### src/rtl/mole_tally_bcd_if.sv
// Bundles the controls, per-mole status inputs and BCD tally outputs of mole_tally_bcd.
// The master side is the game/sequencer. The slave side is the tally block.
interface mole_tally_bcd_if #(
  parameter int NUM_MOLES = 8,
  parameter int DIGITS    = 4
);
  logic                            clear;
  logic                            enable;
  logic [NUM_MOLES-1:0]            control;
  logic [NUM_MOLES-1:0]            hiding;
  logic [NUM_MOLES-1:0]            rise;
  logic [NUM_MOLES*DIGITS*4-1:0]   moleScore;
  logic [NUM_MOLES*DIGITS*4-1:0]   moleRise;
  logic [DIGITS*4-1:0]             totalScore;
  logic [DIGITS*4-1:0]             totalRise;
  logic                            scoreOvf;
  logic                            riseOvf;

  modport master (
    output clear, enable, control, hiding, rise,
    input  moleScore, moleRise, totalScore, totalRise, scoreOvf, riseOvf
  );

  modport slave (
    input  clear, enable, control, hiding, rise,
    output moleScore, moleRise, totalScore, totalRise, scoreOvf, riseOvf
  );
endinterface

### src/rtl/mole_tally_bcd.sv
// Per-mole and total BCD tallies of hit and rise events.
// An event is the rising edge of (control & hiding) or of (control & rise).
// The totals add the per-cycle event popcount directly. They do not depend on the per-mole counters.
module mole_tally_bcd #(
  parameter int NUM_MOLES = 8,
  parameter int DIGITS    = 4,
  parameter bit SATURATE  = 1'b1
) (
  input logic             clock,
  input logic             reset,
  mole_tally_bcd_if.slave bus
);
  localparam int W = DIGITS * 4;
  localparam logic [W-1:0] MAX_VAL = {DIGITS{4'h9}};

  logic [NUM_MOLES-1:0]   hit_cond, rise_cond;
  logic [NUM_MOLES-1:0]   hit_prev, rise_prev;
  logic [NUM_MOLES-1:0]   hit_ev, rise_ev;

  logic [NUM_MOLES*W-1:0] mole_score_q, mole_score_d;
  logic [NUM_MOLES*W-1:0] mole_rise_q, mole_rise_d;
  logic [W-1:0]           total_score_q, total_score_d;
  logic [W-1:0]           total_rise_q, total_rise_d;
  logic                   score_ovf_q, score_ovf_d;
  logic                   rise_ovf_q, rise_ovf_d;

  // NUM_MOLES is at most 9, so the count always fits one BCD digit.
  function automatic logic [3:0] popcount(input logic [NUM_MOLES-1:0] v);
    logic [3:0] n;
    n = '0;
    for (int i = 0; i < NUM_MOLES; i++) n = n + {3'b000, v[i]};
    return n;
  endfunction

  // Adds a single BCD digit into the least significant digit and ripples the carry upward.
  // Bit W of the result is the carry out of the top digit.
  function automatic logic [W:0] bcd_add(input logic [W-1:0] val, input logic [3:0] inc);
    logic [W-1:0] sum;
    logic         c;
    logic [4:0]   d;
    sum = '0;
    c   = 1'b0;
    for (int i = 0; i < DIGITS; i++) begin
      d = {1'b0, val[i*4 +: 4]} + {4'b0000, c};
      if (i == 0) d = d + {1'b0, inc};
      if (d > 5'd9) begin
        d = d - 5'd10;
        c = 1'b1;
      end else begin
        c = 1'b0;
      end
      sum[i*4 +: 4] = d[3:0];
    end
    return {c, sum};
  endfunction

  // When the add overflows, the result is clamped to all 9s in saturate mode.
  // In wrap mode the carry is simply dropped, which gives the sum modulo 10^DIGITS.
  function automatic logic [W:0] bcd_step(input logic [W-1:0] val, input logic [3:0] inc);
    logic [W:0] raw;
    raw = bcd_add(val, inc);
    if (raw[W] && SATURATE) raw[W-1:0] = MAX_VAL;
    return raw;
  endfunction

  assign hit_cond  = bus.control & bus.hiding;
  assign rise_cond = bus.control & bus.rise;
  assign hit_ev    = hit_cond & ~hit_prev;
  assign rise_ev   = rise_cond & ~rise_prev;

  // Edge-detect history runs every cycle, so conditions that are high while disabled or cleared are not queued.
  always_ff @(posedge clock or negedge reset) begin
    if (!reset) begin
      hit_prev  <= '1;
      rise_prev <= '1;
    end else begin
      hit_prev  <= hit_cond;
      rise_prev <= rise_cond;
    end
  end

  // Next-state for counters and sticky flags. Clear takes priority over enable.
  always_comb begin
    logic [W:0] step;
    step          = '0;
    mole_score_d  = mole_score_q;
    mole_rise_d   = mole_rise_q;
    total_score_d = total_score_q;
    total_rise_d  = total_rise_q;
    score_ovf_d   = score_ovf_q;
    rise_ovf_d    = rise_ovf_q;
    if (bus.clear) begin
      mole_score_d  = '0;
      mole_rise_d   = '0;
      total_score_d = '0;
      total_rise_d  = '0;
      score_ovf_d   = 1'b0;
      rise_ovf_d    = 1'b0;
    end else if (bus.enable) begin
      for (int i = 0; i < NUM_MOLES; i++) begin
        if (hit_ev[i]) begin
          step = bcd_step(mole_score_q[i*W +: W], 4'd1);
          mole_score_d[i*W +: W] = step[W-1:0];
          score_ovf_d = score_ovf_d | step[W];
        end
        if (rise_ev[i]) begin
          step = bcd_step(mole_rise_q[i*W +: W], 4'd1);
          mole_rise_d[i*W +: W] = step[W-1:0];
          rise_ovf_d = rise_ovf_d | step[W];
        end
      end
      step          = bcd_step(total_score_q, popcount(hit_ev));
      total_score_d = step[W-1:0];
      score_ovf_d   = score_ovf_d | step[W];
      step          = bcd_step(total_rise_q, popcount(rise_ev));
      total_rise_d  = step[W-1:0];
      rise_ovf_d    = rise_ovf_d | step[W];
    end
  end

  // Counter and flag registers. The outputs are taken directly from these registers.
  always_ff @(posedge clock or negedge reset) begin
    if (!reset) begin
      mole_score_q  <= '0;
      mole_rise_q   <= '0;
      total_score_q <= '0;
      total_rise_q  <= '0;
      score_ovf_q   <= 1'b0;
      rise_ovf_q    <= 1'b0;
    end else begin
      mole_score_q  <= mole_score_d;
      mole_rise_q   <= mole_rise_d;
      total_score_q <= total_score_d;
      total_rise_q  <= total_rise_d;
      score_ovf_q   <= score_ovf_d;
      rise_ovf_q    <= rise_ovf_d;
    end
  end

  assign bus.moleScore  = mole_score_q;
  assign bus.moleRise   = mole_rise_q;
  assign bus.totalScore = total_score_q;
  assign bus.totalRise  = total_rise_q;
  assign bus.scoreOvf   = score_ovf_q;
  assign bus.riseOvf    = rise_ovf_q;
endmodule

### src/flat_wrapper.sv
// flat-port wrapper written by rule: the top's interface ports become plain ports
module mole_tally_bcd_flat 
#(
  parameter int NUM_MOLES = 8,
  parameter int DIGITS    = 4,
  parameter bit SATURATE  = 1'b1
)
  (clock, reset, bus_clear, bus_enable, bus_control, bus_hiding, bus_rise, bus_moleScore, bus_moleRise, bus_totalScore, bus_totalRise, bus_scoreOvf, bus_riseOvf);
  mole_tally_bcd_if #(.NUM_MOLES(NUM_MOLES), .DIGITS(DIGITS)) bus_i ();
  input logic clock;
  input logic reset;
  input wire logic [$bits(bus_i.clear)-1:0] bus_clear;
  input wire logic [$bits(bus_i.enable)-1:0] bus_enable;
  input wire logic [$bits(bus_i.control)-1:0] bus_control;
  input wire logic [$bits(bus_i.hiding)-1:0] bus_hiding;
  input wire logic [$bits(bus_i.rise)-1:0] bus_rise;
  output wire logic [$bits(bus_i.moleScore)-1:0] bus_moleScore;
  output wire logic [$bits(bus_i.moleRise)-1:0] bus_moleRise;
  output wire logic [$bits(bus_i.totalScore)-1:0] bus_totalScore;
  output wire logic [$bits(bus_i.totalRise)-1:0] bus_totalRise;
  output wire logic [$bits(bus_i.scoreOvf)-1:0] bus_scoreOvf;
  output wire logic [$bits(bus_i.riseOvf)-1:0] bus_riseOvf;
  assign bus_i.clear = bus_clear;
  assign bus_i.enable = bus_enable;
  assign bus_i.control = bus_control;
  assign bus_i.hiding = bus_hiding;
  assign bus_i.rise = bus_rise;
  assign bus_moleScore = bus_i.moleScore;
  assign bus_moleRise = bus_i.moleRise;
  assign bus_totalScore = bus_i.totalScore;
  assign bus_totalRise = bus_i.totalRise;
  assign bus_scoreOvf = bus_i.scoreOvf;
  assign bus_riseOvf = bus_i.riseOvf;
  mole_tally_bcd #(.NUM_MOLES(NUM_MOLES), .DIGITS(DIGITS), .SATURATE(SATURATE)) u_core (.clock(clock), .reset(reset), .bus(bus_i));
endmodule
### config.mk
export PLATFORM = asap7
export DESIGN_NAME = mole_tally_bcd_flat
export DESIGN_NICKNAME = d
export VERILOG_FILES = /design/src/rtl/mole_tally_bcd_if.sv /design/src/rtl/mole_tally_bcd.sv /design/src/flat_wrapper.sv
export SDC_FILE = /design/constraint.sdc
export NUM_CORES = 1
export LEC_CHECK = 0
export ABC_AREA = 1
export ABC_CLOCK_PERIOD_IN_PS = 860
export BUFFER_PORTS_ARGS = -buffer_cell BUFx2_ASAP7_75t_R
export CAP_MARGIN = 30
export CORE_MARGIN = 1
export CORE_UTILIZATION = 59
export CORNER = TC
export CTS_CLUSTER_SIZE = 10
export DETAILED_ROUTE_END_ITERATION = 10
export HOLD_SLACK_MARGIN = 3.0
export MAX_ROUTING_LAYER = M5
export PLACE_DENSITY = 0.8
export SYNTH_ARGS = -nofsm -noshare
export SYNTH_HDL_FRONTEND = slang
export SYNTH_SLANG_ARGS = --single-unit
### constraint.sdc
# times in ps, capacitances in fF
create_clock -name clock -period 860 [get_ports clock]
set_input_delay 43 -clock clock [delete_from_list [all_inputs] [get_ports clock]]
set_output_delay 43 -clock clock [all_outputs]
set_load 10 [all_outputs]
### asap7_excerpts/config.mk
# Some lines of asap7/config.mk
# A value set with ?= is a default, which the design's own settings replace.
export DONT_USE_CELLS          = *x1p*_ASAP7* *xp*_ASAP7*
export DONT_USE_CELLS          += SDF* ICG*
export MIN_ROUTING_LAYER       ?= M2
export MIN_CLK_ROUTING_LAYER   ?= M4
export MAX_ROUTING_LAYER       ?= M7
### asap7_excerpts/tech.lef
# Some lines of asap7/lef/asap7_tech_1x_201209.lef
LAYER M2
  TYPE ROUTING ;
  DIRECTION HORIZONTAL ;
  WIDTH 0.018 ;
  PITCH 0.045 0.036 ;
END M2
LAYER M3
  TYPE ROUTING ;
  DIRECTION VERTICAL ;
  PITCH 0.036 ;
  WIDTH 0.018 ;
END M3
LAYER M4
  TYPE ROUTING ;
  DIRECTION HORIZONTAL ;
  PITCH 0.048 ;
  WIDTH 0.024 ;
END M4
LAYER M5
  TYPE ROUTING ;
  DIRECTION VERTICAL ;
  PITCH 0.048 ;
  WIDTH 0.024 ;
END M5
LAYER M6
  TYPE ROUTING ;
  DIRECTION HORIZONTAL ;
  PITCH 0.064 ;
  WIDTH 0.032 ;
END M6
LAYER M7
  TYPE ROUTING ;
  DIRECTION VERTICAL ;
  PITCH 0.064 ;
  WIDTH 0.032 ;
  TYPE ROUTING ;
  DIRECTION VERTICAL ;
END M7
# Some lines of asap7/lef/asap7sc7p5t_28_R_1x_220121a.lef
SITE asap7sc7p5t
  CLASS CORE ;
  SIZE 0.054 BY 0.270 ;
END asap7sc7p5t
### asap7_excerpts/setRC.tcl
# Some lines of asap7/setRC.tcl
# kohm/um and fF/um, for estimates until the routed wires are extracted.
set_layer_rc -layer M2 -resistance 4.62311E-02 -capacitance 1.84542E-01
set_layer_rc -layer M3 -resistance 3.63251E-02 -capacitance 1.53955E-01
set_layer_rc -layer M4 -resistance 2.03083E-02 -capacitance 1.89434E-01
set_layer_rc -layer M5 -resistance 1.93005E-02 -capacitance 1.71593E-01
set_layer_rc -layer M6 -resistance 1.18619E-02 -capacitance 1.76146E-01
set_layer_rc -layer M7 -resistance 1.25311E-02 -capacitance 1.47030E-01
set_wire_rc -signal -resistance 3.23151E-02 -capacitance 1.73323E-01
set_wire_rc -clock -resistance 5.13971E-02 -capacitance 1.44549E-01
### asap7_excerpts/cells.lib
/* An excerpt, not the whole library; the values are those that the flow read. Cells: for some kinds
   of gate, the type with the most instances after synthesis of the first run. Some cells of the
   worst setup path after synthesis of the first run are included. Delay tables are given for some
   arcs of that path. Of an arc's conditions, only those that set its delay on the path are kept.
   The other tables are samples, cut to their first index points. All files have the units and
   conditions of the first. Other cells, attributes and tables are omitted. */
/* asap7/lib/NLDM/asap7sc7p5t_AO_RVT_TT_nldm_211120.lib.gz */
library (asap7sc7p5t_AO_RVT_TT_nldm_211120) {
  delay_model : table_lookup;
  capacitive_load_unit (1,ff);
  leakage_power_unit : "1pW";
  time_unit : "1ps";
  voltage_unit : "1V";
  nom_temperature : 25;
  nom_voltage : 0.7;
  operating_conditions (PVT_0P7V_25C) {
    process : 1;
    temperature : 25;
    voltage : 0.7;
  }
  cell (AO32x1_ASAP7_75t_R) {
    area : 0.11664;
    leakage_power () {
      value : 118.948;
    }
    pin (Y) {
      direction : output;
      function : "(A1 * A2 * A3) + (B1 * B2)";
    }
    pin (A1) {
      direction : input;
      capacitance : 0.502399;
    }
    pin (A2) {
      direction : input;
      capacitance : 0.416872;
    }
    pin (A3) {
      direction : input;
      capacitance : 0.465327;
    }
    pin (B1) {
      direction : input;
      capacitance : 0.443051;
    }
    pin (B2) {
      direction : input;
      capacitance : 0.401133;
    }
  }
}
/* asap7/lib/NLDM/asap7sc7p5t_INVBUF_RVT_TT_nldm_220122.lib.gz */
library (asap7sc7p5t_INVBUF_RVT_TT_nldm_211120) {
  cell (INVx1_ASAP7_75t_R) {
    area : 0.04374;
    leakage_power () {
      value : 51.1588;
    }
    pin (Y) {
      direction : output;
      function : "!A";
    }
    pin (A) {
      direction : input;
      capacitance : 0.619928;
    }
  }
}
/* asap7/lib/NLDM/asap7sc7p5t_OA_RVT_TT_nldm_211120.lib.gz */
library (asap7sc7p5t_OA_RVT_TT_nldm_211120) {
  power_lut_template (power_template_7x7_x1) {
    variable_1 : input_transition_time;
    variable_2 : total_output_net_capacitance;
  }
  cell (OAI21x1_ASAP7_75t_R) {
    area : 0.11664;
    leakage_power () {
      value : 140.085;
    }
    pin (Y) {
      direction : output;
      function : "(!A1 * !A2) + (!B)";
      internal_power () {
        related_pin : "B";
        when : "(!A1 * A2)";
        rise_power (power_template_7x7_x1) {
          index_1 ("5, 10");
          index_2 ("0.72, 1.44, 2.88");
          values ( \
            "0.340016, 0.343668, 0.349536", \
            "0.330112, 0.336726, 0.33913" \
          );
        }
      }
    }
    pin (A1) {
      direction : input;
      capacitance : 1.1124;
    }
    pin (A2) {
      direction : input;
      capacitance : 0.952497;
    }
    pin (B) {
      direction : input;
      capacitance : 1.25069;
    }
  }
}
/* asap7/lib/NLDM/asap7sc7p5t_SEQ_RVT_TT_nldm_220123.lib */
library (asap7sc7p5t_SEQ_RVT_TT_nldm_220123) {
  power_lut_template (passive_power_template_7x1) {
    variable_1 : input_transition_time;
  }
  cell (DFFASRHQNx1_ASAP7_75t_R) {
    area : 0.37908;
    leakage_power () {
      value : 288.555;
    }
    pin (QN) {
      direction : output;
      function : "IQN";
    }
    pin (CLK) {
      direction : input;
      capacitance : 0.462899;
      internal_power () {
        when : "(!D * !RESETN * !SETN * !QN)";
        rise_power (passive_power_template_7x1) {
          index_1 ("5, 10");
          values ( \
            "0.267014, 0.264108" \
          );
        }
      }
    }
    pin (D) {
      direction : input;
      capacitance : 0.561679;
    }
    pin (RESETN) {
      direction : input;
      capacitance : 0.73979;
    }
    pin (SETN) {
      direction : input;
      capacitance : 1.07945;
    }
    ff (IQN,IQNN) {
      clear : "!SETN";
      clocked_on : "CLK";
      next_state : "!D";
      preset : "!RESETN";
    }
  }
}
/* asap7/lib/NLDM/asap7sc7p5t_SIMPLE_RVT_TT_nldm_211120.lib.gz */
library (asap7sc7p5t_SIMPLE_RVT_TT_nldm_211120) {
  lu_table_template (delay_template_7x7_x1) {
    variable_1 : input_net_transition;
    variable_2 : total_output_net_capacitance;
  }
  cell (AND3x1_ASAP7_75t_R) {
    area : 0.08748;
    pin (Y) {
      direction : output;
      function : "(A * B * C)";
      timing () {
        related_pin : "C";
        timing_sense : positive_unate;
        timing_type : combinational;
        cell_rise (delay_template_7x7_x1) {
          index_1 ("5, 10, 20, 40, 80, 160, 320");
          index_2 ("0.72, 1.44, 2.88, 5.76, 11.52, 23.04, 46.08");
          values ( \
            "23.3016, 27.0503, 33.5195, 45.324, 68.1895, 113.614, 204.341", \
            "24.2844, 28.0267, 34.4878, 46.3021, 69.1707, 114.61, 205.326", \
            "26.0358, 29.7683, 36.2138, 48.0218, 70.8849, 116.319, 207.043", \
            "28.9377, 32.7618, 39.3041, 51.1692, 74.0579, 119.489, 210.214", \
            "33.3822, 37.2865, 43.9505, 56.0574, 79.0223, 124.483, 215.224", \
            "39.6781, 43.7865, 50.6245, 62.7533, 85.8418, 131.498, 222.377", \
            "48.1156, 52.6303, 59.9047, 72.4038, 95.6326, 141.312, 232.267" \
          );
        }
      }
    }
    pin (A) {
      direction : input;
      capacitance : 0.589755;
    }
    pin (B) {
      direction : input;
      capacitance : 0.553015;
    }
    pin (C) {
      direction : input;
      capacitance : 0.55229;
    }
  }
  cell (FAx1_ASAP7_75t_R) {
    area : 0.20412;
    pin (CON) {
      direction : output;
      function : "(!A * !B) + (!A * !CI) + (!B * !CI)";
      timing () {
        related_pin : "CI";
        timing_sense : negative_unate;
        timing_type : combinational;
        when : "(!A * B)";
        cell_rise (delay_template_7x7_x1) {
          index_1 ("5, 10, 20, 40, 80, 160, 320");
          index_2 ("0.72, 1.44, 2.88, 5.76, 11.52, 23.04, 46.08");
          values ( \
            "18.5292, 24.3588, 35.7799, 58.4032, 103.493, 193.529, 373.62", \
            "20.0723, 25.8776, 37.3081, 60.1437, 105.255, 195.299, 375.353", \
            "23.0903, 28.9828, 40.3977, 63.193, 108.287, 198.24, 378.392", \
            "29.4827, 35.5839, 47.0042, 69.6555, 114.823, 204.723, 384.704", \
            "38.4409, 46.6601, 60.2238, 83.0802, 127.573, 217.715, 398.184", \
            "50.8361, 61.5532, 79.7082, 108.747, 155.583, 244.996, 424.536", \
            "67.4513, 81.5754, 105.874, 144.815, 205.82, 300.854, 479.231" \
          );
        }
      }
    }
    pin (SN) {
      direction : output;
      function : "(A * B * !CI) + (A * !B * CI) + (!A * B * CI) + (!A * !B * !CI)";
    }
    pin (A) {
      direction : input;
      capacitance : 1.82696;
    }
    pin (B) {
      direction : input;
      capacitance : 1.99671;
    }
    pin (CI) {
      direction : input;
      capacitance : 1.49446;
    }
  }
  cell (NOR2x1_ASAP7_75t_R) {
    area : 0.08748;
    pin (Y) {
      direction : output;
      function : "(!A * !B)";
      timing () {
        related_pin : "B";
        timing_sense : negative_unate;
        timing_type : combinational;
        cell_fall (delay_template_7x7_x1) {
          index_1 ("5, 10, 20, 40, 80, 160, 320");
          index_2 ("0.72, 1.44, 2.88, 5.76, 11.52, 23.04, 46.08");
          values ( \
            "7.43746, 9.9339, 14.7059, 24.0768, 42.7838, 80.1094, 154.764", \
            "9.06089, 11.5417, 16.4448, 25.7787, 44.5342, 81.8424, 156.466", \
            "11.6821, 14.8341, 19.867, 29.299, 48.0189, 85.2409, 159.968", \
            "15.2783, 19.5744, 26.2043, 36.3938, 55.0684, 92.5107, 166.811", \
            "20.1884, 25.9605, 35.1044, 48.7026, 69.7167, 107.044, 181.205", \
            "26.9752, 34.8514, 47.2917, 66.0905, 94.0984, 135.964, 210.14", \
            "36.3657, 47.0843, 63.6853, 89.4632, 127.108, 184.665, 268.804" \
          );
        }
      }
    }
    pin (A) {
      direction : input;
      capacitance : 1.00136;
    }
    pin (B) {
      direction : input;
      capacitance : 1.01718;
    }
  }
}
=== After elaboration in Yosys (flattened, before gate mapping) ===
Index checks and enable logic that the tools add are counted.

* Bits in registers: 306
* Input bits: 28
* Word-level logic and storage cells: 755
* Output and inout port bits: 290

* $lt $le $gt $ge: 72
* Add/subtract/negate cells: 158
* Bitwise gates (word level): 24
* Multiplexer cells: 446
* Reductions and logical operators: 33

{| class="wikitable"
|+ Operators with widths
! operator !! count
|-
| $mux W16 || 38
|-
| $mux W128 || 4
|-
| $gt A5 B4 Y1 const B || 72
|-
| $mux W1 || 332
|-
| $mux W4 || 72
|-
| $sub A4 B4 Y4 const B || 72
|-
| $add A4 B1 Y5 || 54
|-
| $add A4 B1 Y5 const B || 16
|-
| $add A4 B1 Y4 || 12
|-
| $reduce_bool A2 Y1 || 17
|-
| $and A8 B8 Y8 || 4
|-
| $reduce_and A2 Y1 || 16
|-
| $or A1 B1 Y1 || 18
|-
| $not A8 Y8 || 2
|-
| $add A4 B4 Y5 || 2
|-
| $add A1 B1 Y2 || 2
|}

=== Logic depth before layout (Yosys ltp) ===
Gate-level depths: netlist of the first run.

* Depth after elaboration: 59
* Depth in mapped cells: 27
* Mapped depth without buffers: 27

=== Least setup slack after synthesis of the first run ===
OpenSTA, ideal clock, no wires.

* Kind: reg2reg
* Start: register u_core.rise_prev[1]
* End: register u_core.total_rise_q[12], in the netlist u_core.bus.totalRise[12]
* Clock period less this slack: 812.0 ps
* Setup time: 28.6 ps
* Arrival: 783.4 ps
* Required time: 831.4 ps
* Setup slack: 48.0 ps
* Stages on the path, launching flop included: 26
* Cells stage by stage: DFFASRHQNx1 -> AND3x1 -> XNOR2x2 -> FAx1 -> FAx1 -> INVx1 -> FAx1 -> INVx1 -> AND2x2 -> INVx1 -> OR4x1 -> AO21x1 -> FAx1 -> FAx1 -> INVx1 -> NOR2x1 -> NOR2x1 -> OAI21x1 -> OAI21x1 -> OAI21x1 -> AOI21x1 -> OAI21x1 -> OAI21x1 -> BUFx2 -> AO21x1 -> OAI21x1

* Cells in the longest elaborated chain, start to end: 32
* Elaborated cells on any way between the ends: 34
* Those cells by class: add/sub: 12; order compare: 4; mux: 16; bitwise: 2

{| class="wikitable"
|+ RTL lines
! what !! RTL line !! text
|-
| start: declaration || mole_tally_bcd.sv:17 || <nowiki>logic [NUM_MOLES-1:0] hit_prev, rise_prev;</nowiki>
|-
| start signal: assignment || mole_tally_bcd.sv:78 || <nowiki>rise_prev <= rise_cond;</nowiki>
|-
| $not A8 Y8 * || mole_tally_bcd.sv:69 || <nowiki>assign rise_ev = rise_cond & ~rise_prev;</nowiki>
|-
| $and A8 B8 Y8 * || mole_tally_bcd.sv:69 ||
|-
| $add A1 B1 Y2 * || mole_tally_bcd.sv:31 || <nowiki>for (int i = 0; i < NUM_MOLES; i++) n = n + {3'b000, v[i]};</nowiki>
|-
| $add A4 B1 Y4 * (6 in series) || mole_tally_bcd.sv:31 ||
|-
| $add A4 B4 Y5 * || mole_tally_bcd.sv:45 || <nowiki>if (i == 0) d = d + {1'b0, inc};</nowiki>
|-
| $gt A5 B4 Y1 * || mole_tally_bcd.sv:46 || <nowiki>if (d > 5'd9) begin</nowiki>
|-
| $mux W1 * || mole_tally_bcd.sv:46 ||
|-
| $mux W1 * || mole_tally_bcd.sv:99 || <nowiki>end else if (bus.enable) begin</nowiki>
|-
| (+11 left out) || -- ||
|-
| $add A4 B1 Y5 * || mole_tally_bcd.sv:44 || <nowiki>d = {1'b0, val[i*4 +: 4]} + {4'b0000, c};</nowiki>
|-
| $gt A5 B4 Y1 || mole_tally_bcd.sv:46 ||
|-
| $mux W1 || mole_tally_bcd.sv:46 ||
|-
| $mux W1 || mole_tally_bcd.sv:99 ||
|-
| $mux W1 || mole_tally_bcd.sv:92 || <nowiki>if (bus.clear) begin</nowiki>
|-
| $mux W16 * || mole_tally_bcd.sv:62 || <nowiki>if (raw[W] && SATURATE) raw[W-1:0] = MAX_VAL;</nowiki>
|-
| $mux W16 * || mole_tally_bcd.sv:99 ||
|-
| $mux W16 * || mole_tally_bcd.sv:92 ||
|-
| end signal: assignment || mole_tally_bcd.sv:134 || <nowiki>total_rise_q <= total_rise_d;</nowiki>
|-
| end: declaration || mole_tally_bcd.sv:23 || <nowiki>logic [W-1:0] total_rise_q, total_rise_d;</nowiki>
|}

Mark *: on every way between the ends. The rest lies on a longest branch, timed or not. The select of a mux whose other input is x is not followed.
A chain may end at the register's enable or synchronous reset.

=== Final worst setup path of the first run ===
* Start: register u_core.rise_prev[1]
* End: register u_core.total_rise_q[11], in the netlist u_core.bus.totalRise[11]

* Cells in the longest elaborated chain, start to end: 32
* Elaborated cells on any way between the ends: 34
* Those cells by class: add/sub: 12; order compare: 4; mux: 16; bitwise: 2

{| class="wikitable"
|+ RTL lines
! what !! RTL line
|-
| $not A8 Y8 * || mole_tally_bcd.sv:69
|-
| $and A8 B8 Y8 * || mole_tally_bcd.sv:69
|-
| $add A1 B1 Y2 * || mole_tally_bcd.sv:31
|-
| $add A4 B1 Y4 * (6 in series) || mole_tally_bcd.sv:31
|-
| $add A4 B4 Y5 * || mole_tally_bcd.sv:45
|-
| $gt A5 B4 Y1 * || mole_tally_bcd.sv:46
|-
| $mux W1 * || mole_tally_bcd.sv:46
|-
| $mux W1 * || mole_tally_bcd.sv:99
|-
| (+11 left out) || --
|-
| $add A4 B1 Y5 || mole_tally_bcd.sv:44
|-
| $gt A5 B4 Y1 || mole_tally_bcd.sv:46
|-
| $mux W1 || mole_tally_bcd.sv:46
|-
| $mux W1 || mole_tally_bcd.sv:99
|-
| $mux W1 || mole_tally_bcd.sv:92
|-
| $mux W16 * || mole_tally_bcd.sv:62
|-
| $mux W16 * || mole_tally_bcd.sv:99
|-
| $mux W16 * || mole_tally_bcd.sv:92
|}

Marked as above.

=== The excerpt's cells in the synthesized netlist of the first run ===
{| class="wikitable"
|+ Cells by type
! cell !! count !! area (um^2)
|-
| INVx1 || 416 || 18.196
|-
| DFFASRHQNx1 || 306 || 115.998
|-
| OAI21x1 || 169 || 19.712
|-
| AO32x1 || 166 || 19.362
|-
| NOR2x1 || 135 || 11.810
|-
| AND3x1 || 80 || 6.998
|-
| FAx1 || 12 || 2.449
|-
| types not in the excerpt (33) || 792 || 85.541
|-
| total || 2,076 || 280.067
|}

=== Worst setup path after synthesis of the first run, arc by arc ===
OpenSTA, ideal clock, no wires.

* Kind: reg2reg
* Launch clock arrival: 0.0 ps

{| class="wikitable"
|+ Arcs
! cell !! timing arc !! transitions !! input transition (ps) !! fanout !! load (fF) !! arc delay (ps)
|-
| DFFASRHQNx1 || CLK -> QN || rise -> rise || 0.0 || 2 || 1.10 || 52.3
|-
| AND3x1 || C -> Y || rise -> rise || 23.0 || 8 || 5.12 || 45.8
|-
| XNOR2x2 || B -> Y || rise -> fall || 49.7 || 1 || 1.49 || 43.7
|-
| FAx1 || CI -> SN || fall -> fall || 12.4 || 1 || 1.49 || 53.5
|-
| FAx1 || CI -> CON || fall -> rise || 41.4 || 2 || 1.94 || 39.9
|-
| FAx1 || CON -> SN || rise -> fall || 57.6 || 1 || 0.62 || 19.9
|-
| INVx1 || A -> Y || fall -> rise || 31.8 || 1 || 2.00 || 21.1
|-
| FAx1 || B -> CON || rise -> fall || 25.3 || 1 || 0.62 || 21.4
|-
| INVx1 || A -> Y || fall -> rise || 24.0 || 3 || 1.90 || 18.3
|-
| AND2x2 || A -> Y || rise -> rise || 22.5 || 1 || 0.62 || 21.6
|-
| INVx1 || A -> Y || rise -> fall || 8.5 || 1 || 0.59 || 6.8
|-
| OR4x1 || A -> Y || fall -> fall || 6.7 || 2 || 2.54 || 41.2
|-
| (+4 left out) || -- || -- || -- || -- || -- || --
|-
| INVx1 || A -> Y || rise -> fall || 62.2 || 1 || 1.00 || 17.7
|-
| NOR2x1 || A -> Y || fall -> rise || 20.1 || 2 || 1.56 || 17.2
|-
| NOR2x1 || B -> Y || rise -> fall || 19.2 || 4 || 3.51 || 21.6
|-
| OAI21x1 || A2 -> Y || fall -> rise || 40.8 || 4 || 3.12 || 29.0
|-
| OAI21x1 || A2 -> Y || rise -> fall || 39.2 || 4 || 3.46 || 23.6
|-
| OAI21x1 || A2 -> Y || fall -> rise || 46.0 || 2 || 1.58 || 23.0
|-
| AOI21x1 || A2 -> Y || rise -> fall || 27.9 || 4 || 3.04 || 19.8
|-
| OAI21x1 || A2 -> Y || fall -> rise || 44.1 || 2 || 1.45 || 22.1
|-
| OAI21x1 || A2 -> Y || rise -> fall || 26.9 || 5 || 3.22 || 20.3
|-
| BUFx2 || A -> Y || fall -> fall || 44.4 || 10 || 4.89 || 38.1
|-
| AO21x1 || A1 -> Y || fall -> fall || 21.7 || 1 || 1.25 || 27.1
|-
| OAI21x1 || B -> Y || fall -> rise || 13.9 || 1 || 0.56 || 8.1
|}

* Arrival: 783.4 ps
* Required time: 831.4 ps
* Setup slack: 48.0 ps

==> load_flow_metrics.sql, run 1 <==
INSERT INTO impl_metrics (metric_group, metric, value, unit) VALUES
('placement', 'place.port_buffers', '317', ''),
('detailed_routing', 'avgViaCountPerCell', '7.55', ''),
('placement', 'dpl_worst_slack', '11.1', 'ps'),
('critical_path', 'crit_path_end_kind', 'flop', ''),
('outcome', 'run_status', 'complete, no violations', ''),
('global_route', 'grt_start_max_net_pins', '136', ''),
('pwr', 'vdd.ir_drop.worst', '2.10', 'mV'),
('sta', 'layout_worst_path_cycle_share', '0.966', ''),
('clock_tree', 'cts.clk_slew.worst_paths', '11', 'ps'),
('floorplan', 'dieArea', '566', 'µm²'),
('synth', 'part_of_the_yosys_area_used_for_sequential_elements', '0.414', ''),
('sta', 'finalHoldViolCount', '0', ''),
('detailed_routing', 'drt.antenna.violating_nets', '0', ''),
('floorplan', 'dieWidth', '23.8', 'µm'),
('critical_path', 'critical_path.reg2reg.startpoint', 'u_core.rise_prev[1]$_DFF_PN1_', ''),
('critical_path', 'rr_endpoint', 'u_core.bus.totalRise[11]$_DFFE_PN0P_', ''),
('critical_path', 'critPathRequiredTime', '926', 'ps'),
('clock_tree', 'clock_latency_on_the_worst_skew_pair', '92', 'ps'),
('sta', 'maxClockFrequency', '1.20', 'GHz'),
('synth', 'synthesis.yosys.warnings', '1', ''),
('synth', 'synthCells', '2076', ''),
('clock_tree', 'cts-buffers-inserted', '36', ''),
('floorplan', 'start_util', '0.597', ''),
('critical_path', 'rrSetupSlack', '29', 'ps'),
('sta', 'report.final.setup_viol', '0', ''),
('clock_tree', 'clk_root_buffer_cell', 'BUFx8_ASAP7_75t_R', ''),
('finish', 'final_net_count', '2804', ''),
('sta', 'period_minus_slack', '831', 'ps'),
('placement', 'gp_congestion', '0.639', ''),
('sta', 'timing_worst_slew_pin_value', '268', 'ps'),
('finish', 'areaGrowthSynthToFinish', '19.7', '%'),
('synth', 'syn-cell-area', '280', 'µm²'),
('clock_tree', 'clock_sink_count', '306', ''),
('global_route', 'grt_overflow', '0', ''),
('synth', 'synth_cell_types', '40', ''),
('floorplan', 'rows', '80', ''),
('detailed_routing', 'wl_per_cell', '2.28', 'µm'),
('detailed_routing', 'first_pass_iters', '4', ''),
('floorplan', 'design.core.area', '469', 'µm²'),
('critical_path', 'critical_path_arrival', '897', 'ps'),
('synth', 'simple_gate_share_of_the_synthesized_area', '0.147', ''),
('sta', 'timing.clock.skew', '8.93', 'ps'),
('synth', 'post_synth_fa_ha_maj_area_fraction', '0.0116', ''),
('finish', 'number_of_standard_cells_in_the_final_layout_excluding_fillers', '2926', ''),
('synth', 'synth_compound_area_frac', '0.269', ''),
('clock_tree', 'h-tree-depth', '2', ''),
('clock_tree', 'tritoncts', 'done', ''),
('sta', 'post-route-worst-setup-slack', '29.3', 'ps'),
('synth', 'postSynthAreaPerCell', '0.135', 'µm²'),
('detailed_routing', 'first_iter_violations', '547', ''),
('synth', 'xor_xnor_portion_of_the_synthesized_cell_area', '0.0681', ''),
('sta', 'pins_over_slew_limit', '0', ''),
('global_route', 'grt_pass1_vias', '20049', ''),
('critical_path', 'cp_max_fo', '13', ''),
('critical_path', 'setup.worst_path.start_class', 'flop', ''),
('clock_tree', 'cts_max_path_buffers', '3', ''),
('critical_path', 'r2r_cells', '26', ''),
('critical_path', 'worst-setup-path-type', 'flop to flop', ''),
('flow_run', 'drv.max_cap_violation_count', '0', ''),
('critical_path', 'timing.critical_path.from', 'u_core.rise_prev[1]$_DFF_PN1_', ''),
('placement', 'dpl.cell_count', '2812', ''),
('floorplan', 'floorplan.die.height', '23.8', 'µm'),
('synth', 'ys_seq_elements', '306', ''),
('finish', 'n_antenna_cell', '0', ''),
('pwr', 'p_per_area', '2440', 'mW/mm²'),
('min_path', 'hold_path_class', 'primary input to async pin', ''),
('detailed_routing', 'drc', '0', ''),
('sta', 'slew_headroom', '0.163', ''),
('detailed_routing', 'route.vias.total', '22102', ''),
('global_route', 'grt_pass1_wl', '10300', 'µm'),
('detailed_routing', 'detail_route.wirelength', '6670', 'µm'),
('finish', 'finish.utilization', '0.715', ''),
('placement', 'place_hpwl', '4940', 'µm'),
('finish', 'final_layout_size_suffix_gt1_frac', '0.288', ''),
('global_route', 'gr-usage-all-layers', '0.181', ''),
('floorplan', 'num_io_pins', '318', ''),
('pwr', 'totalPowerFinal', '818', 'µW'),
('synth', 'synth_comb_area_leader', 'compound AO/OA/AOI/OAI gates', ''),
('sta', 'fin_setup_tns', '0', 'ps'),
('pwr', 'leakage', '0.287', 'µW'),
('critical_path', 'crit_end', 'u_core.bus.totalRise[11]$_DFFE_PN0P_', '');
[cell type report]
| type | count | area (µm²) |
|---|---|---|
| timing repair buffer | 405 | 30.4 |
| fill | 2353 | 134 |
| tie | 306 | 13.4 |
| tap | 160 | 4.67 |
| multi-input combinational | 1256 | 139 |
| clock buffer | 37 | 11.1 |
| clock inverter | 3 | 0.365 |
| inverter | 453 | 20.5 |
| sequential | 306 | 116 |
[cell families (layout without fill, tap and decap cells)]
| kind of cell | Yosys count | count (layout) |
|---|---|---|
| AOI/OAI and AO/OA | 664 | 664 |
| xor gates and xnor gates | 119 | 119 |
| adders and majority gates | 18 | 18 |
| buffers and inverters | 513 | 898 |
| DFF | 306 | 306 |
| other | 1 | 306 |
| and+or+nand+nor | 455 | 455 |
[registers in the layout (all words and copies together) (netlist names)]
| signal | count |
|---|---|
| u_core.bus.moleRise | 128 |
| u_core.bus.moleScore | 128 |
| u_core.bus.totalRise | 16 |
| u_core.bus.totalScore | 16 |
| u_core.hit_prev | 8 |
| u_core.rise_prev | 8 |
| u_core.bus.riseOvf | 1 |
| u_core.bus.scoreOvf | 1 |
[critical path, cell delays in order, from the launching register on]
cell                     delay [ps]
DFFASRHQNx1_ASAP7_75t_R          63
AND3x4_ASAP7_75t_R               34
XNOR2x2_ASAP7_75t_R              38
FAx1_ASAP7_75t_R                 68
FAx1_ASAP7_75t_R                 65
INVx1_ASAP7_75t_R                24
FAx1_ASAP7_75t_R                 23
INVx1_ASAP7_75t_R                19
AND2x2_ASAP7_75t_R               22
INVx1_ASAP7_75t_R                 7
OR4x1_ASAP7_75t_R                41
AO21x1_ASAP7_75t_R               32
FAx1_ASAP7_75t_R                 36
FAx1_ASAP7_75t_R                 74
INVx1_ASAP7_75t_R                17
NOR2x1_ASAP7_75t_R               18
NOR2x1_ASAP7_75t_R               20
OAI21x1_ASAP7_75t_R              28
OAI21x1_ASAP7_75t_R              21
OAI21x1_ASAP7_75t_R              20
AOI21x1_ASAP7_75t_R              20
OAI21x1_ASAP7_75t_R              20
OAI21x1_ASAP7_75t_R              18
BUFx6f_ASAP7_75t_R               26
INVx1_ASAP7_75t_R                10
AO21x1_ASAP7_75t_R               15
AO22x1_ASAP7_75t_R               21
[per-layer routing]
layer	wire length, µm	track usage	up-vias
M1	-	-	8018
M2	2150	0.310	12195
M3	3360	0.291	1650
M4	927	0.0474	239
M5	236	0.0310	0
M6	0	-	0
M7	0	-	-
[cells in the mapped netlist]
master	n	area, µm²
INVx1_ASAP7_75t_R	416	18.2
DFFASRHQNx1_ASAP7_75t_R	306	116
OAI21x1_ASAP7_75t_R	169	19.7
AO32x1_ASAP7_75t_R	166	19.4
NOR2x1_ASAP7_75t_R	135	11.8
AO21x1_ASAP7_75t_R	131	11.5
XOR2x2_ASAP7_75t_R	98	15.7
AND2x2_ASAP7_75t_R	90	7.87
NAND2x1_ASAP7_75t_R	90	7.87
AND3x1_ASAP7_75t_R	80	7.00
OAI22x1_ASAP7_75t_R	55	8.02
OA21x2_ASAP7_75t_R	54	5.51
BUFx2_ASAP7_75t_R	51	3.72
AO22x1_ASAP7_75t_R	32	4.20
INVx2_ASAP7_75t_R	30	1.75
AOI21x1_ASAP7_75t_R	28	3.27
OR3x1_ASAP7_75t_R	26	2.27
XNOR2x2_ASAP7_75t_R	21	3.37
OA211x2_ASAP7_75t_R	17	1.98
FAx1_ASAP7_75t_R	12	2.45
NAND2x2_ASAP7_75t_R	9	1.31
AND4x1_ASAP7_75t_R	7	0.714
MAJx2_ASAP7_75t_R	6	0.787
BUFx3_ASAP7_75t_R	5	0.437
OA22x2_ASAP7_75t_R	5	0.729
INVx3_ASAP7_75t_R	4	0.292
OR2x2_ASAP7_75t_R	4	0.350
AND2x4_ASAP7_75t_R	3	0.437
AO22x2_ASAP7_75t_R	3	0.437
BUFx6f_ASAP7_75t_R	3	0.437
INVx4_ASAP7_75t_R	3	0.262
NAND3x1_ASAP7_75t_R	3	0.481
OR4x1_ASAP7_75t_R	3	0.306
OR5x1_ASAP7_75t_R	3	0.350
AOI22x1_ASAP7_75t_R	2	0.292
NOR2x2_ASAP7_75t_R	2	0.292
AO31x2_ASAP7_75t_R	1	0.233
BUFx4f_ASAP7_75t_R	1	0.117
OA31x2_ASAP7_75t_R	1	0.219
TIEHIx1_ASAP7_75t_R	1	0.0437
[metrics by stage]
step,cell area [µm²],hold WS [ps]
2_1_floorplan,293,16.3
3_3_place_gp,318,57.4
3_5_place_dp,318,57.9
4_1_cts,334,5.92
5_1_grt,335,5.83
6_report,335,9.45
[worst min path at each step]
stage                                            end                                  start  depth (start not counted)  slack (ps)
2_1_floorplan           u_core.hit_prev[0]$_DFF_PN1_                                  reset                          0          16
4_1_cts                 u_core.hit_prev[0]$_DFF_PN1_                         bus_control[0]                          4           6
3_5_place_dp   u_core.bus.moleScore[120]$_DFFE_PN0P_  u_core.bus.moleScore[120]$_DFFE_PN0P_                          1          58
6_report               u_core.rise_prev[5]$_DFF_PN1_                                  reset                          4           9
5_1_grt                 u_core.hit_prev[0]$_DFF_PN1_                         bus_control[0]                          4           6
3_3_place_gp   u_core.bus.moleScore[124]$_DFFE_PN0P_  u_core.bus.moleScore[124]$_DFFE_PN0P_                          1          57
[cells in the final DEF, fill, tap and decap left out, types with 26 or more instances in the layout]
master / instances
AND2x2_ASAP7_75t_R: 90
AND3x1_ASAP7_75t_R: 79
AO21x1_ASAP7_75t_R: 131
AO22x1_ASAP7_75t_R: 32
AO32x1_ASAP7_75t_R: 166
AOI21x1_ASAP7_75t_R: 28
BUFx16f_ASAP7_75t_R: 32
BUFx2_ASAP7_75t_R: 375
DFFASRHQNx1_ASAP7_75t_R: 306
INVx1_ASAP7_75t_R: 416
INVx2_ASAP7_75t_R: 29
NAND2x1_ASAP7_75t_R: 90
NOR2x1_ASAP7_75t_R: 135
OA21x2_ASAP7_75t_R: 54
OAI21x1_ASAP7_75t_R: 169
OAI22x1_ASAP7_75t_R: 55
OR3x1_ASAP7_75t_R: 26
TIEHIx1_ASAP7_75t_R: 306
XOR2x2_ASAP7_75t_R: 98
[report_power, final]
part	internal (µW)	switching [µW]
combinational	40.8	83.7
sequential	241	4.19
clock	275	173
total	556	261
[what timing repair did]
item,in CTS,in global routing
hold endpoints to repair,120,0
endpoints found under the setup margin,0,17
setup buffers,0,14
hold buffers,60,0
Power figures use the tool's default switching activity.
==> run 2, diff against run 1 <==
--- a/config.mk
+++ b/config.mk
@@ -10,13 +10,14 @@
 export BUFFER_PORTS_ARGS = -buffer_cell BUFx2_ASAP7_75t_R
 export CAP_MARGIN = 30
 export CORE_MARGIN = 1
-export CORE_UTILIZATION = 59
+export CORE_UTILIZATION = 56
 export CORNER = TC
 export CTS_CLUSTER_SIZE = 10
 export DETAILED_ROUTE_END_ITERATION = 10
+export GPL_TIMING_DRIVEN = 0
 export HOLD_SLACK_MARGIN = 3.0
 export MAX_ROUTING_LAYER = M5
-export PLACE_DENSITY = 0.8
+export PLACE_DENSITY = 0.77
 export SYNTH_ARGS = -nofsm -noshare
 export SYNTH_HDL_FRONTEND = slang
 export SYNTH_SLANG_ARGS = --single-unit
==> constraint.sdc (replaced) <==
# times in ps, capacitances in fF
create_clock -name clock -period 860 [get_ports clock]
set_input_delay 172 -clock clock [delete_from_list [all_inputs] [get_ports clock]]
set_output_delay 172 -clock clock [all_outputs]
set_load 10 [all_outputs]
==> run 2 against run 1 <==
Sequential power about the same. Clock power hardly changed. Register-to-register slack improved by 26 ps. Global-route usage shrank 0.27 points. Sequential cell count unchanged. Wire length is 2.6% higher. Clock-buffer cell count stayed put. Sequential share of layout area fell by 0.16 points. Critical path type is now primary input to flop. Clock skew rose by 0.70 ps. Via count is 0.14% higher. Critical path depth is 3 lower. Die area up 4.9%.
==> load_flow_metrics.sql, run 2 (synthesized netlist as in run 1, its figures left out) <==
INSERT INTO impl_metrics (metric_group, metric, value, unit) VALUES
('outcome', 'run_status', 'complete, no violations', ''),
('clock_tree', 'tritoncts', 'done', ''),
('sta', 'timing_worst_slew_pin_value', '189', 'ps'),
('placement', 'dpl.cell_count', '2865', ''),
('sta', 'hold_slack', '57.8', 'ps'),
('clock_tree', 'clk_root_buffer_cell', 'BUFx8_ASAP7_75t_R', ''),
('sta', 'timing.clock.skew', '9.63', 'ps'),
('pwr', 'leakage', '0.292', 'µW'),
('global_route', 'grt_pass1_vias', '20117', ''),
('sta', 'finalHoldViolCount', '0', ''),
('floorplan', 'dieArea', '594', 'µm²'),
('finish', 'areaGrowthSynthToFinish', '20.3', '%'),
('finish', 'n_antenna_cell', '0', ''),
('critical_path', 'critical_path_arrival', '909', 'ps'),
('min_path', 'hold_path_class', 'flop to flop', ''),
('placement', 'place.port_buffers', '317', ''),
('finish', 'number_of_standard_cells_in_the_final_layout_excluding_fillers', '2929', ''),
('critical_path', 'cp_max_fo', '10', ''),
('sta', 'slew_headroom', '0.409', ''),
('critical_path', 'crit_path_end_kind', 'flop', ''),
('pwr', 'vdd.ir_drop.worst', '1.47', 'mV'),
('global_route', 'grt_pass1_wl', '10500', 'µm'),
('detailed_routing', 'avgViaCountPerCell', '7.56', ''),
('finish', 'layout_common_cells', '416 x INVx1_ASAP7_75t_R, 366 x BUFx2_ASAP7_75t_R, 306 x DFFASRHQNx1_ASAP7_75t_R, 306 x TIEHIx1_ASAP7_75t_R, 169 x OAI21x1_ASAP7_75t_R', ''),
('clock_tree', 'cts-buffers-inserted', '36', ''),
('finish', 'final_layout_size_suffix_gt1_frac', '0.290', ''),
('finish', 'num-fill-cells', '2588', ''),
('detailed_routing', 'drt.antenna.violating_nets', '0', ''),
('pwr', 'p_per_area', '2440', 'mW/mm²'),
('floorplan', 'dieWidth', '24.4', 'µm'),
('placement', 'place_hpwl', '5180', 'µm'),
('detailed_routing', 'detail_route.wirelength', '6840', 'µm'),
('sta', 'layout_worst_path_cycle_share', '0.986', ''),
('detailed_routing', 'first_pass_iters', '4', ''),
('critical_path', 'setup.worst_path.start_class', 'primary input', ''),
('finish', 'layout.cells.most_common', 'INVx1_ASAP7_75t_R', ''),
('clock_tree', 'clock_sink_count', '306', ''),
('detailed_routing', 'drc', '0', ''),
('global_route', 'grt_overflow', '0', ''),
('clock_tree', 'cts.clk_slew.worst_paths', '11', 'ps'),
('floorplan', 'rows', '82', ''),
('global_route', 'gr-usage-all-layers', '0.178', ''),
('placement', 'gp_congestion', '0.622', ''),
('floorplan', 'start_util', '0.567', ''),
('sta', 'post-route-worst-setup-slack', '11.9', 'ps'),
('clock_tree', 'cts_hold_buf', '0', ''),
('floorplan', 'num_io_pins', '318', ''),
('detailed_routing', 'first_iter_violations', '615', ''),
('sta', 'report.final.setup_viol', '0', ''),
('pwr', 'totalPowerFinal', '821', 'µW'),
('clock_tree', 'cts_max_path_buffers', '3', ''),
('floorplan', 'design.core.area', '494', 'µm²'),
('finish', 'final_net_count', '2803', ''),
('sta', 'maxClockFrequency', '1.18', 'GHz'),
('flow_run', 'drv.max_cap_violation_count', '0', ''),
('global_route', 'grt_start_max_net_pins', '86', ''),
('floorplan', 'floorplan.die.height', '24.4', 'µm'),
('clock_tree', 'clock_latency_on_the_worst_skew_pair', '92', 'ps'),
('detailed_routing', 'route.vias.total', '22133', ''),
('sta', 'pins_over_slew_limit', '0', ''),
('critical_path', 'worst-setup-path-type', 'primary input to flop', ''),
('placement', 'dpl_worst_slack', '-129', 'ps'),
('sta', 'period_minus_slack', '848', 'ps'),
('clock_tree', 'h-tree-depth', '2', ''),
('detailed_routing', 'wl_per_cell', '2.34', 'µm'),
('critical_path', 'critPathRequiredTime', '921', 'ps');
[run 2: cell count changes in the layout (fill, tap and decap cells not counted), moves of 3 or more]
cell	previous run	this run
BUFx24_ASAP7_75t_R	0	3
BUFx2_ASAP7_75t_R	375	366
BUFx3_ASAP7_75t_R	25	30
AND3x4_ASAP7_75t_R	1	4
AND3x1_ASAP7_75t_R	79	73
AND3x2_ASAP7_75t_R	0	3
[run 2: timing repair]
item / in CTS / in global routing
cloned: 0 / 0
setup buffers: 8 / 16
pin swaps: 8 / 14
gates resized for setup: 2 / 1
endpoints found under the setup margin: 29 / 29
[run 2: final cells by class]
| cell class | instances | area, µm² | area share |
|---|---|---|---|
| Buffer | 60 | 4.72 | 0.0140 |
| Clock buffer | 37 | 11.1 | 0.0331 |
| Clock inverter | 3 | 0.365 | 0.00108 |
| Inverter | 453 | 20.5 | 0.0608 |
| Multi-Input combinational cell | 1256 | 139 | 0.414 |
| Sequential cell | 306 | 116 | 0.344 |
| Tap cell | 164 | 4.78 | 0.0142 |
| Tie cell | 306 | 13.4 | 0.0397 |
| Timing Repair Buffer | 344 | 26.6 | 0.0790 |
[run 2: path summary, 6_finish.rpt]
path | to | cells past startpoint | slack, ps | from
worst max-delay path | u_core.bus.totalScore[8]$_DFFE_PN0P_ | 23 | 12 | bus_control[1]
max in group asynchronous | u_core.rise_prev[7]$_DFF_PN1_ | 3 | 563 | reset
worst min-delay path | u_core.bus.moleScore[124]$_DFFE_PN0P_ | 1 | 58 | u_core.bus.moleScore[124]$_DFFE_PN0P_
min in group asynchronous | u_core.bus.moleScore[17]$_DFFE_PN0P_ | 1 | 85 | reset
worst min register to register | u_core.bus.moleScore[124]$_DFFE_PN0P_ | 1 | 58 | u_core.bus.moleScore[124]$_DFFE_PN0P_
worst max register to register | u_core.bus.totalScore[8]$_DFFE_PN0P_ | 22 | 55 | u_core.hit_prev[1]$_DFF_PN1_
[run 2: critical path, stage by stage]
cell                 delay (ps)
BUFx2_ASAP7_75t_R            20
AND3x4_ASAP7_75t_R           36
XNOR2x2_ASAP7_75t_R          41
FAx1_ASAP7_75t_R             65
FAx1_ASAP7_75t_R             53
INVx1_ASAP7_75t_R            21
FAx1_ASAP7_75t_R             61
OR2x2_ASAP7_75t_R            38
FAx1_ASAP7_75t_R             22
INVx1_ASAP7_75t_R            20
FAx1_ASAP7_75t_R             33
FAx1_ASAP7_75t_R             63
OA21x2_ASAP7_75t_R           40
OA21x2_ASAP7_75t_R           31
AOI21x1_ASAP7_75t_R          25
AOI21x1_ASAP7_75t_R          17
AOI21x1_ASAP7_75t_R          23
AOI21x1_ASAP7_75t_R          15
AOI21x1_ASAP7_75t_R          26
INVx2_ASAP7_75t_R            22
BUFx6f_ASAP7_75t_R           27
OA21x2_ASAP7_75t_R           20
OAI22x1_ASAP7_75t_R          12
[run 2: power by group]
part / internal, µW / leakage, µW / switching (µW) / total, µW
Clock: 275 / 0.0181 / 174 / 449
Sequential: 241 / 0.0433 / 4.06 / 245
Combinational: 42.4 / 0.230 / 84.1 / 127
[run 2: per-stage QoR]
| step | setup TNS, ps | util | cell area, µm² |
|---|---|---|---|
| after global placement | -4688 | 0.652 | 322 |
| after global routing | -0.891 | 0.682 | 337 |
| after detailed placement | -3562 | 0.655 | 323 |
| after CTS | -0.114 | 0.679 | 335 |
| final | 0 | 0.682 | 337 |
| after floorplan | -670 | - | 294 |
[run 2: routing by layer]
layer  vias up  global-route usage  routed length, µm
M5           0              0.0315                245
M7           -                   -                  0
M2       12238               0.302               2250
M3        1636               0.286               3430
M1        8014                   -                  -
M6           0                   -                  0
M4         245              0.0494                920
